**config.mk**
```make
export PLATFORM = ihp-sg13g2
export DESIGN_NAME = change_dispense_ctrl_flat
export DESIGN_NICKNAME = d
export VERILOG_FILES = /design/src/rtl/vending_pkg.sv /design/src/rtl/change_dispense_ctrl_if.sv /design/src/rtl/change_dispense_ctrl_inv.sv /design/src/rtl/change_dispense_ctrl.sv /design/src/flat_wrapper.sv
export SDC_FILE = /design/constraint.sdc
export NUM_CORES = 1
export LEC_CHECK = 0
export ABC_AREA = 1
export BUFFER_PORTS_ARGS = -buffer_cell sg13g2_buf_2
export CORE_ASPECT_RATIO = 0.75
export CORE_UTILIZATION = 45
export DETAILED_ROUTE_END_ITERATION = 10
export MAX_ROUTING_LAYER = Metal4
export PLACE_DENSITY = 0.68
export RECOVER_POWER = 50
export SYNTH_ARGS = -nofsm -noshare
export SYNTH_HDL_FRONTEND = slang
export SYNTH_SLANG_ARGS = --single-unit
```
**constraint.sdc**
```tcl
create_clock -name clk -period 2 [get_ports clk]
set_clock_uncertainty 0.15 [all_clocks]
set_input_delay 0.4 -clock clk [delete_from_list [all_inputs] [get_ports clk]]
set_output_delay 0.4 -clock clk [all_outputs]
set_load 0.02 [all_outputs]
```
**src/rtl/vending_pkg.sv**
```systemverilog
// Shared definitions for the coin-change dispenser.
//   COIN_Q/COIN_D/COIN_N : coin values in cents
//   state_e              : payout sequencer states (3-bit encoding)
//   coin_sel_e           : which coin is currently selected for release
//   coin_value()         : cents value of a coin select code
package vending_pkg;

   localparam logic [7:0] COIN_Q = 8'd25;
   localparam logic [7:0] COIN_D = 8'd10;
   localparam logic [7:0] COIN_N = 8'd5;

   typedef enum logic [2:0] {
      ST_IDLE   = 3'd0,
      ST_SELECT = 3'd1,
      ST_WAIT   = 3'd2,
      ST_PULSE  = 3'd3,
      ST_GAP    = 3'd4,
      ST_FIN    = 3'd5
   } state_e;

   typedef enum logic [1:0] {
      SEL_NONE = 2'd0,
      SEL_Q    = 2'd1,
      SEL_D    = 2'd2,
      SEL_N    = 2'd3
   } coin_sel_e;

   function automatic logic [7:0] coin_value(input coin_sel_e sel);
      logic [7:0] v;
      case (sel)
         SEL_Q:   v = COIN_Q;
         SEL_D:   v = COIN_D;
         SEL_N:   v = COIN_N;
         default: v = 8'd0;
      endcase
      return v;
   endfunction

endpackage

```
**src/rtl/change_dispense_ctrl_if.sv**
```systemverilog
// Bundle between the vending controller / dispenser side (master) and the
// change dispense sequencer (slave).
//   master drives : start, amount, mech_ready, load_q/d/n, load_val
//   slave drives  : busy, done, short, remaining, relq/reld/reln, cnt_q/d/n
interface change_dispense_ctrl_if #(
   parameter int INV_W = 6
);
   logic             start;
   logic [7:0]       amount;
   logic             mech_ready;
   logic             load_q;
   logic             load_d;
   logic             load_n;
   logic [INV_W-1:0] load_val;

   logic             busy;
   logic             done;
   logic             short;
   logic [7:0]       remaining;
   logic             relq;
   logic             reld;
   logic             reln;
   logic [INV_W-1:0] cnt_q;
   logic [INV_W-1:0] cnt_d;
   logic [INV_W-1:0] cnt_n;

   modport master (
      output start, amount, mech_ready, load_q, load_d, load_n, load_val,
      input  busy, done, short, remaining, relq, reld, reln, cnt_q, cnt_d, cnt_n
   );

   modport slave (
      input  start, amount, mech_ready, load_q, load_d, load_n, load_val,
      output busy, done, short, remaining, relq, reld, reln, cnt_q, cnt_d, cnt_n
   );

endinterface

```
**src/rtl/change_dispense_ctrl_inv.sv**
```systemverilog
// coin_inventory: three coin stock counters.
//   clk, reset             : clock, synchronous active-high reset (to INIT_*)
//   load_q/d/n_i, load_val_i : refill strobes (caller gates them to IDLE)
//   dec_sel_i              : coin to decrement this cycle (SEL_NONE = hold)
//   cnt_q/d/n_o            : current counts
//   nz_q/d/n_o             : count is nonzero
module coin_inventory
   import vending_pkg::*;
#(
   parameter int INV_W  = 6,
   parameter int INIT_Q = 10,
   parameter int INIT_D = 10,
   parameter int INIT_N = 10
) (
   input  logic             clk,
   input  logic             reset,
   input  logic             load_q_i,
   input  logic             load_d_i,
   input  logic             load_n_i,
   input  logic [INV_W-1:0] load_val_i,
   input  coin_sel_e        dec_sel_i,
   output logic [INV_W-1:0] cnt_q_o,
   output logic [INV_W-1:0] cnt_d_o,
   output logic [INV_W-1:0] cnt_n_o,
   output logic             nz_q_o,
   output logic             nz_d_o,
   output logic             nz_n_o
);

   logic [INV_W-1:0] qcnt_q, dcnt_q, ncnt_q;

   // Decrement is guarded by the nonzero flag so a count can never wrap.
   always_ff @(posedge clk) begin
      if (reset) begin
         qcnt_q <= INV_W'(INIT_Q);
         dcnt_q <= INV_W'(INIT_D);
         ncnt_q <= INV_W'(INIT_N);
      end else begin
         if (load_q_i)                          qcnt_q <= load_val_i;
         else if (dec_sel_i == SEL_Q && nz_q_o) qcnt_q <= qcnt_q - INV_W'(1);
         if (load_d_i)                          dcnt_q <= load_val_i;
         else if (dec_sel_i == SEL_D && nz_d_o) dcnt_q <= dcnt_q - INV_W'(1);
         if (load_n_i)                          ncnt_q <= load_val_i;
         else if (dec_sel_i == SEL_N && nz_n_o) ncnt_q <= ncnt_q - INV_W'(1);
      end
   end

   assign cnt_q_o = qcnt_q;
   assign cnt_d_o = dcnt_q;
   assign cnt_n_o = ncnt_q;
   assign nz_q_o  = |qcnt_q;
   assign nz_d_o  = |dcnt_q;
   assign nz_n_o  = |ncnt_q;

endmodule

```
**src/rtl/change_dispense_ctrl.sv**
```systemverilog
// change_dispense_ctrl: greedy coin-change payout sequencer.
//   clk, reset : clock, synchronous active-high reset
//   bus        : slave side of change_dispense_ctrl_if
//                (start/amount request, mech_ready handshake, refill loads;
//                 busy/done/short/remaining status, rel* pulses, counts)
// Each coin: SELECT -> WAIT (until mech_ready) -> PULSE -> GAP cycles.
// All outputs decode from registered state only.
module change_dispense_ctrl
   import vending_pkg::*;
#(
   parameter int GAP    = 1,
   parameter int INV_W  = 6,
   parameter int INIT_Q = 10,
   parameter int INIT_D = 10,
   parameter int INIT_N = 10
) (
   input  logic                    clk,
   input  logic                    reset,
   change_dispense_ctrl_if.slave   bus
);

   localparam int GW = (GAP > 1) ? $clog2(GAP) : 1;
   localparam logic [GW-1:0] GAP_LAST = GW'((GAP > 0) ? GAP - 1 : 0);

   state_e         state_q, state_d;
   coin_sel_e      sel_q, sel_d;
   logic [7:0]     remaining_q, remaining_d;
   logic           short_q, short_d;
   logic [GW-1:0]  gap_cnt_q, gap_cnt_d;

   logic             nz_q, nz_d, nz_n;
   logic [INV_W-1:0] cnt_q, cnt_d, cnt_n;
   logic             idle;
   coin_sel_e        dec_sel;

   logic busy_o, done_o, relq_o, reld_o, reln_o;

   // Refills only land in IDLE; a decrement is applied at the end of PULSE
   // (a reset in that same cycle wins, so the pulse shows but is not counted).
   assign idle    = (state_q == ST_IDLE);
   assign dec_sel = (state_q == ST_PULSE) ? sel_q : SEL_NONE;

   coin_inventory #(
      .INV_W  (INV_W),
      .INIT_Q (INIT_Q),
      .INIT_D (INIT_D),
      .INIT_N (INIT_N)
   ) u_inv (
      .clk        (clk),
      .reset      (reset),
      .load_q_i   (bus.load_q & idle),
      .load_d_i   (bus.load_d & idle),
      .load_n_i   (bus.load_n & idle),
      .load_val_i (bus.load_val),
      .dec_sel_i  (dec_sel),
      .cnt_q_o    (cnt_q),
      .cnt_d_o    (cnt_d),
      .cnt_n_o    (cnt_n),
      .nz_q_o     (nz_q),
      .nz_d_o     (nz_d),
      .nz_n_o     (nz_n)
   );

   // State register
   always_ff @(posedge clk) begin
      if (reset) begin
         state_q     <= ST_IDLE;
         sel_q       <= SEL_NONE;
         remaining_q <= 8'd0;
         short_q     <= 1'b0;
         gap_cnt_q   <= '0;
      end else begin
         state_q     <= state_d;
         sel_q       <= sel_d;
         remaining_q <= remaining_d;
         short_q     <= short_d;
         gap_cnt_q   <= gap_cnt_d;
      end
   end

   // Next-state logic
   always_comb begin
      state_d     = state_q;
      sel_d       = sel_q;
      remaining_d = remaining_q;
      short_d     = short_q;
      gap_cnt_d   = gap_cnt_q;
      case (state_q)
         ST_IDLE: begin
            if (bus.start) begin
               remaining_d = bus.amount;
               short_d     = 1'b0;
               state_d     = ST_SELECT;
            end
         end
         ST_SELECT: begin
            state_d = ST_WAIT;
            if (remaining_q >= COIN_Q && nz_q)      sel_d = SEL_Q;
            else if (remaining_q >= COIN_D && nz_d) sel_d = SEL_D;
            else if (remaining_q >= COIN_N && nz_n) sel_d = SEL_N;
            else begin
               // Nothing payable: short is latched here so it is valid alongside done.
               sel_d   = SEL_NONE;
               short_d = (remaining_q != 8'd0);
               state_d = ST_FIN;
            end
         end
         ST_WAIT: begin
            if (bus.mech_ready) state_d = ST_PULSE;
         end
         ST_PULSE: begin
            remaining_d = remaining_q - coin_value(sel_q);
            gap_cnt_d   = '0;
            state_d     = (GAP == 0) ? ST_SELECT : ST_GAP;
         end
         ST_GAP: begin
            if (gap_cnt_q == GAP_LAST) state_d = ST_SELECT;
            else                       gap_cnt_d = gap_cnt_q + GW'(1);
         end
         ST_FIN: begin
            state_d = ST_IDLE;
         end
         default: begin
            state_d = ST_IDLE;
         end
      endcase
   end

   // Output decode
   always_comb begin
      busy_o = (state_q != ST_IDLE);
      done_o = (state_q == ST_FIN);
      relq_o = (state_q == ST_PULSE) && (sel_q == SEL_Q);
      reld_o = (state_q == ST_PULSE) && (sel_q == SEL_D);
      reln_o = (state_q == ST_PULSE) && (sel_q == SEL_N);
   end

   assign bus.busy      = busy_o;
   assign bus.done      = done_o;
   assign bus.short     = short_q;
   assign bus.remaining = remaining_q;
   assign bus.relq      = relq_o;
   assign bus.reld      = reld_o;
   assign bus.reln      = reln_o;
   assign bus.cnt_q     = cnt_q;
   assign bus.cnt_d     = cnt_d;
   assign bus.cnt_n     = cnt_n;

endmodule

```
**src/flat_wrapper.sv**
```systemverilog
// flat-port wrapper written by rule: the top's interface ports become plain ports
module change_dispense_ctrl_flat import vending_pkg::*;
#(
   parameter int GAP    = 1,
   parameter int INV_W  = 6,
   parameter int INIT_Q = 10,
   parameter int INIT_D = 10,
   parameter int INIT_N = 10
)
  (clk, reset, bus_start, bus_amount, bus_mech_ready, bus_load_q, bus_load_d, bus_load_n, bus_load_val, bus_busy, bus_done, bus_short, bus_remaining, bus_relq, bus_reld, bus_reln, bus_cnt_q, bus_cnt_d, bus_cnt_n);
  change_dispense_ctrl_if #(.INV_W(INV_W)) bus_i ();
  input  logic clk;
  input  logic reset;
  input wire logic [$bits(bus_i.start)-1:0] bus_start;
  input wire logic [$bits(bus_i.amount)-1:0] bus_amount;
  input wire logic [$bits(bus_i.mech_ready)-1:0] bus_mech_ready;
  input wire logic [$bits(bus_i.load_q)-1:0] bus_load_q;
  input wire logic [$bits(bus_i.load_d)-1:0] bus_load_d;
  input wire logic [$bits(bus_i.load_n)-1:0] bus_load_n;
  input wire logic [$bits(bus_i.load_val)-1:0] bus_load_val;
  output wire logic [$bits(bus_i.busy)-1:0] bus_busy;
  output wire logic [$bits(bus_i.done)-1:0] bus_done;
  output wire logic [$bits(bus_i.short)-1:0] bus_short;
  output wire logic [$bits(bus_i.remaining)-1:0] bus_remaining;
  output wire logic [$bits(bus_i.relq)-1:0] bus_relq;
  output wire logic [$bits(bus_i.reld)-1:0] bus_reld;
  output wire logic [$bits(bus_i.reln)-1:0] bus_reln;
  output wire logic [$bits(bus_i.cnt_q)-1:0] bus_cnt_q;
  output wire logic [$bits(bus_i.cnt_d)-1:0] bus_cnt_d;
  output wire logic [$bits(bus_i.cnt_n)-1:0] bus_cnt_n;
  assign bus_i.start = bus_start;
  assign bus_i.amount = bus_amount;
  assign bus_i.mech_ready = bus_mech_ready;
  assign bus_i.load_q = bus_load_q;
  assign bus_i.load_d = bus_load_d;
  assign bus_i.load_n = bus_load_n;
  assign bus_i.load_val = bus_load_val;
  assign bus_busy = bus_i.busy;
  assign bus_done = bus_i.done;
  assign bus_short = bus_i.short;
  assign bus_remaining = bus_i.remaining;
  assign bus_relq = bus_i.relq;
  assign bus_reld = bus_i.reld;
  assign bus_reln = bus_i.reln;
  assign bus_cnt_q = bus_i.cnt_q;
  assign bus_cnt_d = bus_i.cnt_d;
  assign bus_cnt_n = bus_i.cnt_n;
  change_dispense_ctrl #(.GAP(GAP), .INV_W(INV_W), .INIT_Q(INIT_Q), .INIT_D(INIT_D), .INIT_N(INIT_N)) u_core (.clk(clk), .reset(reset), .bus(bus_i));
endmodule
```
==> reports/results.ini, run 1 <==
[critical_path]
reg2reg_to=u_core.u_inv.cnt_d_o[1]$_SDFFE_PP1P_
path_class=flip-flop to output port
critPathLaunchType=flip-flop
critPathMaxFanout=7
crit_slowest_cell=dfrbpq_1
critPathMaxStageDelay_ps=230
cp-startpoint=u_core.state_q[0]$_SDFFE_PP0P_
worstPathRequired_ps=1450
r2r_start=u_core.state_q[0]$_SDFFE_PP0P_
cp.arrival_ps=1130
r2r_setup_slack_ps=490
endpoint=bus_reln
path_cells=inv_1, nor3_2, inv_1, nor2_2, buf_2
critPathMostFrequentCell=inv_1
cp-end-kind=output port
rr_worst_depth=11

[place]
place_congestion=0.6268
hpwl_um=6852
io_buffer_count=52
placed_cells=364

[job]
drv_cap=0

[synthesis]
ys_ff_latch=32
avgSynthCellArea_um2=13.72
synthSimpleGateAreaFrac_pct=27.57
ys_seq_area_share_pct=40.80
synth_cell_types=28
synth_mux_area_share_pct=0
synth-compound-area-share_pct=21.81
netlist_area_mm2=0.003843
synth_comb_area_leader=simple AND/OR/NAND/NOR gates
synth_cells=280
yosysWarnings=1
synth-xor-area-share_pct=2.266

[floorplanning]
placementRows=20
dieArea_mm2=0.01630
core_area_mm2=0.008020
start_util_pct=47.92
ios=53
chipWidth_um=141.7
die_y_um=115.0
tap_cells=0

[detailed_routing]
metal3WireLength_um=4360
wl_metal2_um=3916
wl_metal4_um=153
dr.first_iter.drc_count=105
vias=2106
finalWirelength_um=8430
via_per_inst=5.646
firstDrtPassIters=4
drc_errors=0
drtAntennaViolNets=0
routedWlPerCell_um=22.60

[finish]
final_core_util_pct=57.65
mostFrequentLayoutCells=o21ai_1, buf_1, dfrbpq_1, tiehi, inv_1
drive_above_1_share_pct=23.06
nets=396
insertedDiodeCount=0
fin_cells=373
fillers=496
synthToLayoutAreaGrowth_pct=20.30

[clocking]
cts_hold_buf=0
clk_path_buf_depth=2
numCtsBuffers=9
cts_resized=0
cts_sinks=32
cts_root_buf=buf_4
cts_tree=done
clock_latency_ps=220
postCtsSetupRepairBufs=0
htreeDepth=3
cts.clk_slew.worst_paths_ps=40

[hold_path]
hold_start=u_core.u_inv.cnt_n_o[5]$_SDFFE_PP0P_
hp-class=flip-flop to flip-flop

[global_route]
grt_usage_pct=10.47
grt.overflow.total=0
grt_max_degree=9
grt_pass1_wl_um=13480
grt_pass1_vias=2253
antenna_found_initial=0

[status]
status=finished, final reports clean

[sta]
fmax_mhz=596.8
final.setup.tns_ps=0
relSlewSlack_pct=88.10
drv_slew=0
setup_viol=0
finalHoldViolCount=0
rsz0062_at_grt=no
fin_crit_sh_pct=83.78
drv_fanout=0
tightest_slew_ps=298.3
final.min_clock_period_ps=1676

[pwr]
powerDensity_mw_per_mm2=519.5
p_leak_nw=224.5
vdd_ir_drop_max_mv=6.124

final cells by class:
class | instances | area [um2] | share of cell area [%]
Multi-Input combinational cell | 201 | 1985 | 42.94
Sequential cell | 32 | 1568 | 33.91
Timing Repair Buffer | 57 | 457.2 | 9.890
Inverter | 42 | 250.4 | 5.416
Tie cell | 32 | 232.2 | 5.024
Clock buffer | 9 | 130.6 | 2.826
synth_stat cells, drive strengths merged:
master   n  share of area, %
inv     42               6.6
nand2   40               9.3
nor2    34               7.5
o21ai   33               7.8
dfrbpq  32                41
a21oi   29               7.1
nand3   14               3.3
a221oi  12               4.5
nor3     9               2.9
nand2b   7               1.9
a22oi    6               1.7
xnor2    6               2.3
nor2b    5               1.5
buf      4              0.80
a21o     2              0.66
and3     1              0.33
nand3b   1              0.33
nand4    1              0.28
or2      1              0.24
tiehi    1              0.19
routing by layer:
layer / global-route usage [%] / vias up / part of all wire (%)
Metal5: - / - / 0
Metal2: 16.70 / 941 / 46
Metal4: 0.08897 / 0 / 1.8
Metal3: 13.55 / 36 / 52
Metal1: - / 1129 / -
where the power goes:
part	internal (mW)	switching, mW
sequential	1.06	0.110
clock	0.164	0.155
combinational	0.323	0.592
total	1.54	0.857
how the worst min path moves through the flow:
| stage | cells after the start | endpoint | slack [ps] |
|---|---|---|---|
| after floorplan | 2 | u_core.sel_q[1]$_SDFFE_PP0P_ | 170 |
| after global placement | 2 | u_core.u_inv.cnt_n_o[5]$_SDFFE_PP0P_ | 160 |
| after detailed placement | 2 | u_core.u_inv.cnt_n_o[5]$_SDFFE_PP0P_ | 160 |
| after CTS | 2 | u_core.u_inv.cnt_n_o[5]$_SDFFE_PP0P_ | 170 |
| after global routing | 2 | u_core.sel_q[1]$_SDFFE_PP0P_ | 190 |
| final | 2 | u_core.u_inv.cnt_n_o[5]$_SDFFE_PP0P_ | 170 |
kinds of logic (layout without fill, tap and decap cells):
| kind of cell | Yosys count | after routing |
|---|---|---|
| compound gates | 82 | 82 |
| xor+xnor | 6 | 6 |
| buf+inv | 46 | 108 |
| flops | 32 | 32 |
| other cells | 1 | 32 |
| simple gates | 113 | 113 |
critical path, delay by kind of cell (launching register included):
kind | cells | cell delay (ps)
buffers and inverters | 3 | 400
and+or+nand+nor | 2 | 280
DFF | 1 | 230
state kept, by name, summed over array words and instances, names as in the netlist:
register and cells:
u_core.bus.short 1, u_core.sel_q 2, u_core.u_inv.cnt_n_o 6, u_core.u_inv.cnt_q_o 6
u_core.u_inv.cnt_d_o 6, u_core.state_q 3, u_core.bus.remaining 8
stage by stage:
| stage | hold slack, ps | setup WS [ps] | area, um2 | power (mW) |
|---|---|---|---|---|
| 3_3_place_gp | 157.7 | 572.4 | 4545 | 2.102 |
| 5_1_grt | 190.9 | 190.7 | 4623 | 2.559 |
| 4_1_cts | 169.8 | 366.2 | 4676 | 2.436 |
| 2_1_floorplan | 174.3 | 724.6 | 4068 | 1.833 |
| 3_5_place_dp | 158.6 | 553.0 | 4545 | 2.114 |
| 6_report | 168.4 | 324.5 | 4623 | 2.401 |
Note: power is estimated with default switching activity, not from simulation.
==> run 2: changes to the inputs <==
--- a/config.mk
+++ b/config.mk
@@ -5,7 +5,7 @@
 export SDC_FILE = /design/constraint.sdc
 export NUM_CORES = 1
 export LEC_CHECK = 0
-export ABC_AREA = 1
+export ABC_AREA = 0
 export BUFFER_PORTS_ARGS = -buffer_cell sg13g2_buf_2
 export CORE_ASPECT_RATIO = 0.75
 export CORE_UTILIZATION = 45
==> constraint.sdc (replaced) <==
create_clock -name clk -period 1.7 [get_ports clk]
set_clock_uncertainty 0.15 [all_clocks]
set_input_delay 0.34 -clock clk [delete_from_list [all_inputs] [get_ports clk]]
set_output_delay 0.34 -clock clk [all_outputs]
set_load 0.02 [all_outputs]
==> reports/results.ini, run 2 <==
[pwr]
vdd_ir_drop_max_mv=6.414
power_frac_seq_pct=51.8
p_leak_nw=220.0
p_comb_share_pct=33.8
p_int_mw=1.767
switchingPower_mw=0.8726
p_clk_share_pct=14.4
powerDensity_mw_per_mm2=567.7
netSwitchingFraction_pct=33.05

[detailed_routing]
via_per_inst=5.851
drtAntennaViolNets=0
routedWlPerCell_um=23.35
finalWirelength_um=8451
firstDrtPassIters=4
drc_errors=0
vias=2118
dr.first_iter.drc_count=90

[critical_path]
critPathLaunchType=flip-flop
path_class=flip-flop to output port
crit_slowest_cell=dfrbpq_1
cp.arrival_ps=1090
path_cells=nand3b_1, buf_4, nand2b_1, inv_1, buf_2
rr_worst_depth=7
r2r_start=u_core.state_q[1]$_SDFFE_PP0P_
reg2reg_to=u_core.u_inv.cnt_n_o[3]$_SDFFE_PP1P_
r2r_setup_slack_ps=250
critPathMaxFanout=8
worstPathRequired_ps=1210
cp-end-kind=output port
critPathMaxStageDelay_ps=270

[clocking]
cts_sinks=32
clk_path_buf_depth=2
cts_tree=done
htreeDepth=3
cts_root_buf=buf_4
cts.clk_slew.worst_paths_ps=40
cts_hold_buf=0
clock_latency_ps=230
numCtsBuffers=9

[global_route]
antenna_found_initial=0
grt_pass1_vias=2218
grt.overflow.total=0
grt_pass1_wl_um=13590
grt_usage_pct=10.22
grt_max_degree=9

[sta]
holdWs_ps=155.1
final.setup.tns_ps=0
fin_crit_sh_pct=93.12
finalHoldViolCount=0
drv_fanout=0
tightest_slew_ps=285.5
drv_slew=0
rsz0062_at_grt=no
relSlewSlack_pct=88.61
setup_viol=0
fmax_mhz=631.7
final.min_clock_period_ps=1583

[finish]
final_core_util_pct=57.73
largest_reg_flops=8
final_common_cell=buf_1
regArea_mm2=0.001568
nets=385
multiInputGateArea_mm2=0.002114
fin_cells=362
insertedDiodeCount=0
synthToLayoutAreaGrowth_pct=20.39
fillers=508
mostFrequentLayoutCells=buf_1, dfrbpq_1, tiehi, nor2_1, a21oi_1
drive_above_1_share_pct=11.33

[synthesis]
ys_seq_area_share_pct=40.59
yosys.area.top_type=dfrbpq_1
netlist_area_mm2=0.003863
avgSynthCellArea_um2=14.52
synth_most_common_cell=dfrbpq_1
synth_cell_types=33
synth_commonest_cells=dfrbpq_1, a21oi_1, nor2_1
ys_ff_latch=32
synth-main-ff-cell=dfrbpq_1
synth_top_area_share_pct=40.59
synth_area_leaders=dfrbpq_1, a21oi_1, o21ai_1
synth_cells=266
yosysWarnings=1

[hold_path]
hold_depth=3
hold_start=bus_amount[1]
min_to=u_core.bus.remaining[1]$_SDFFE_PP0P_
hp-class=input port to flip-flop

[floorplanning]
chipWidth_um=142.0
tap_cells=0
placementRows=20
core_area_mm2=0.008056
ios=53
die_y_um=115.2
dieArea_mm2=0.01636
start_util_pct=47.95

[place]
placed_cells=351
hpwl_um=6799
place_congestion=0.6212
io_buffer_count=52

[job]
drv_cap=0

[status]
status=finished, final reports clean

## run 2: changes by cell type after synthesis, sizes merged, moves of 7 or more
cell and delta:
and2 +9, inv -30, nand2 -22, buf +7
nand3 -8, o21ai -9
## run 2: cells by family (layout without fill, tap and decap cells)
| family | after synthesis | in the layout | share of synthesized area [%] |
|---|---|---|---|
| AND/OR/NAND/NOR | 118 | 118 | 28.33 |
| AO/OA/AOI/OAI | 77 | 77 | 20.57 |
| flip-flops | 32 | 32 | 40.59 |
| buffers and inverters | 23 | 88 | 4.416 |
| XOR/XNOR | 12 | 12 | 4.510 |
| multiplexers | 3 | 3 | 1.409 |
| other | 1 | 32 | 0.1879 |
## run 2: layout make-up
type	instances	area share, %
Inverter	12	1.405
Sequential cell	32	33.71
Tie cell	32	4.994
Multi-Input combinational cell	210	45.45
Clock buffer	9	2.809
Timing Repair Buffer	67	11.63
## run 2: timing repair
action | 4_1_cts | 5_1_grt
hold endpoints to repair | 0 | 0
gates cloned | 0 | 0
pin swaps | 1 | 0
resized for setup | 0 | 1
setup buffers | 2 | 0
endpoints found under the setup margin | 1 | 1
## run 2: per-stage QoR
stage               setup WS (ps)  power [mW]  cell area [um2]
detailed placement          188.1       2.286             4551
finish                      117.0       2.640             4650
global route                20.51       2.814             4650
global placement            249.6       2.276             4551
floorplan                   418.2       1.995             4088
CTS                         72.26       2.677             4703
## run 2: routing by layer
metal / global-route usage, % / up-vias / routed length, um / share of wire, %
Metal5: - / - / 0 / 0
Metal4: 0.05469 / 0 / 131 / 1.6
Metal3: 14.34 / 26 / 4482 / 53
Metal2: 15.23 / 946 / 3837 / 45
Metal1: - / 1146 / - / -
## run 2: worst max-delay path by stage
stage / cells after the start / end / from / slack [ps]
global route: 5 / bus_reld / u_core.state_q[1]$_SDFFE_PP0P_ / 20
finish: 5 / bus_reld / u_core.state_q[1]$_SDFFE_PP0P_ / 120
global placement: 6 / u_core.bus.remaining[2]$_SDFFE_PP0P_ / u_core.state_q[1]$_SDFFE_PP0P_ / 250
CTS: 4 / bus_reld / u_core.sel_q[1]$_SDFFE_PP0P_ / 70
detailed placement: 6 / u_core.bus.remaining[2]$_SDFFE_PP0P_ / u_core.state_q[1]$_SDFFE_PP0P_ / 190
floorplan: 5 / u_core.bus.short$_SDFFE_PP0P_ / u_core.bus.remaining[1]$_SDFFE_PP0P_ / 420
## run 2: critical path: cells and delay by family (launching register included)
family / cells / cell delay [ps]
buf+inv: 3 / 350
flops: 1 / 270
simple gates: 2 / 240
## run 2: power by group through the flow
stage               Combinational (mW)  Sequential, mW  Clock [mW]
finish                           0.892            1.37       0.380
global route                     0.993            1.39       0.430
CTS                              0.917            1.37       0.393
detailed placement               0.907            1.38           0
global placement                 0.901            1.37           0
floorplan                        0.579            1.42           0
==> run 3: changes to the inputs <==
--- a/config.mk
+++ b/config.mk
@@ -10,6 +10,7 @@
 export CORE_ASPECT_RATIO = 0.75
 export CORE_UTILIZATION = 45
 export DETAILED_ROUTE_END_ITERATION = 10
+export GPL_TIMING_DRIVEN = 0
 export MAX_ROUTING_LAYER = Metal4
 export PLACE_DENSITY = 0.68
 export RECOVER_POWER = 50
==> constraint.sdc (replaced) <==
create_clock -name clk -period 1.58 [get_ports clk]
set_clock_uncertainty 0.15 [all_clocks]
set_input_delay 0.316 -clock clk [delete_from_list [all_inputs] [get_ports clk]]
set_output_delay 0.316 -clock clk [all_outputs]
set_load 0.02 [all_outputs]
==> reports/results.ini, run 3 (same netlist as run 2, synthesis figures left out) <==
[status]
status=finished, final reports clean

[global_route]
grt_pass1_vias=2195
grt_max_degree=9
grt_pass1_wl_um=13460
antenna_found_initial=0
grt_usage_pct=10.10
grt.overflow.total=0

[floorplanning]
placementRows=20
dieArea_mm2=0.01636
chipWidth_um=142.0
die_y_um=115.2
ios=53
core_area_mm2=0.008056
tap_cells=0
start_util_pct=47.95

[critical_path]
critPathMaxStageDelay_ps=190
endpoint=bus_relq
critPathMostFrequentCell=buf_4
crit_buf_inv=4
r2r_setup_slack_ps=80
path_class=flip-flop to output port
r2r_start=u_core.state_q[1]$_SDFFE_PP0P_
cp.arrival_ps=1050
cp-startpoint=u_core.state_q[1]$_SDFFE_PP0P_
reg2reg_to=u_core.u_inv.cnt_q_o[3]$_SDFFE_PP1P_
path_cells=buf_8, nand3b_1, buf_4, buf_4, nor2_2, buf_2
worstPathRequired_ps=1110
cp_top_family=buffers and inverters
critPathMaxFanout=8
path_depth=6
critPathLaunchType=flip-flop
crit_slowest_cell=dfrbpq_1
rr_worst_depth=9
cp-end-kind=output port

[detailed_routing]
firstDrtPassIters=4
wl_metal4_um=73
drc_errors=0
finalWirelength_um=8550
via_per_inst=5.661
dr.first_iter.drc_count=101
wl_metal2_um=3958
routedWlPerCell_um=23.17
drtAntennaViolNets=0
metal3WireLength_um=4519
vias=2089

[place]
io_buffer_count=51
hpwl_um=6828
place_congestion=0.6334

[sta]
final.setup.tns_ps=0
tightest_slew_ps=282.8
drv_slew=0
fin_crit_sh_pct=95.98
setup_viol=0
fmax_mhz=659.4
drv_fanout=0
finalHoldViolCount=0
rsz0062_at_grt=no
final.min_clock_period_ps=1517
relSlewSlack_pct=88.72

[finish]
nets=392
final_common_cell=buf_1
insertedDiodeCount=0
largest_reg_flops=8
mostFrequentLayoutCells=buf_1, tiehi, dfrbpq_1, a21oi_1, nor2_1
drive_above_1_share_pct=13.28
final_core_util_pct=59.10
synthToLayoutAreaGrowth_pct=23.25
fillers=487

[clocking]
cts_tree=done
cts.clk_slew.worst_paths_ps=40
clk_path_buf_depth=2
cts_sinks=32
cts_root_buf=buf_4
numCtsBuffers=9
cts_hold_buf=0
htreeDepth=3
clock_latency_ps=230

[pwr]
vdd_ir_drop_max_mv=6.039
p_leak_nw=218.6
powerDensity_mw_per_mm2=607.1

[job]
drv_cap=0

[hold_path]
hp-class=input port to flip-flop

-- run 3: cell count changes in the layout (fill, tap and decap cells not counted), moves of 2 or more --
cell and change:
buf_1 +6, dfrbpq_1 -2, dfrbpq_2 +2, nor3_1 -2, nor3_2 +2
-- run 3: stage by stage --
step	total power [mW]	area (um2)	setup slack (ps)	hold slack [ps]	cells
after detailed placement	2.483	4609	4.731	183.8	356
after CTS	2.902	4754	9.229	121.4	366
final	2.890	4761	63.45	127.6	369
after global routing	3.070	4761	8.471	126.3	369
after floorplan	2.146	4088	298.2	205.0	297
after global placement	2.457	4551	121.3	173.4	348
-- run 3: routing by layer --
metal / vias up / GRT usage, % / part of all wire [%]
Metal2: 916 / 15.04 / 46
Metal5: - / - / 0
Metal1: 1160 / - / -
Metal3: 13 / 14.21 / 53
Metal4: 0 / 0 / 0.85
-- run 3: what timing repair did --
item | CTS | global route
pin swaps | 1 | 1
setup buffers | 1 | 3
endpoints found under the setup margin | 6 | 12
cloned | 0 | 0
gates resized for setup | 3 | 6
-- run 3: area by class of cell --
cell class                      count  area [um2]  area share (%)
Timing Repair Buffer               63       508.0           10.67
Inverter                           12       65.32           1.372
Sequential cell                    32        1571           33.00
Multi-Input combinational cell    210        2148           45.12
Clock buffer                        9       130.6           2.744
Tie cell                           32       232.2           4.878
Buffer                             11       105.2           2.210
-- run 3: how the worst min path moves through the flow --
stage | from | to | cells after the start | slack [ps]
after global routing | bus_amount[1] | u_core.bus.remaining[1]$_SDFFE_PP0P_ | 3 | 130
after detailed placement | u_core.u_inv.cnt_q_o[5]$_SDFFE_PP0P_ | u_core.u_inv.cnt_q_o[5]$_SDFFE_PP0P_ | 2 | 180
final | bus_amount[1] | u_core.bus.remaining[1]$_SDFFE_PP0P_ | 3 | 130
after CTS | bus_amount[1] | u_core.bus.remaining[1]$_SDFFE_PP0P_ | 3 | 120
after floorplan | u_core.sel_q[1]$_SDFFE_PP0P_ | u_core.sel_q[1]$_SDFFE_PP0P_ | 2 | 210
after global placement | u_core.u_inv.cnt_q_o[5]$_SDFFE_PP0P_ | u_core.u_inv.cnt_q_o[5]$_SDFFE_PP0P_ | 2 | 170
-- run 3: worst register-to-register path, stage by stage, from the launching register on --
cell and delay [ps]:
dfrbpq_1 190, buf_8 80, nand3b_1 140, buf_4 120
buf_4 100, nor2_2 70, buf_1 140, nand4_1 180
nor4_2 120, a221oi_1 60
-- run 3: where the power goes --
group / internal, mW / switching, mW
Clock: 0.208 / 0.201
Combinational: 0.411 / 0.615
Sequential: 1.32 / 0.134
Total: 1.94 / 0.951
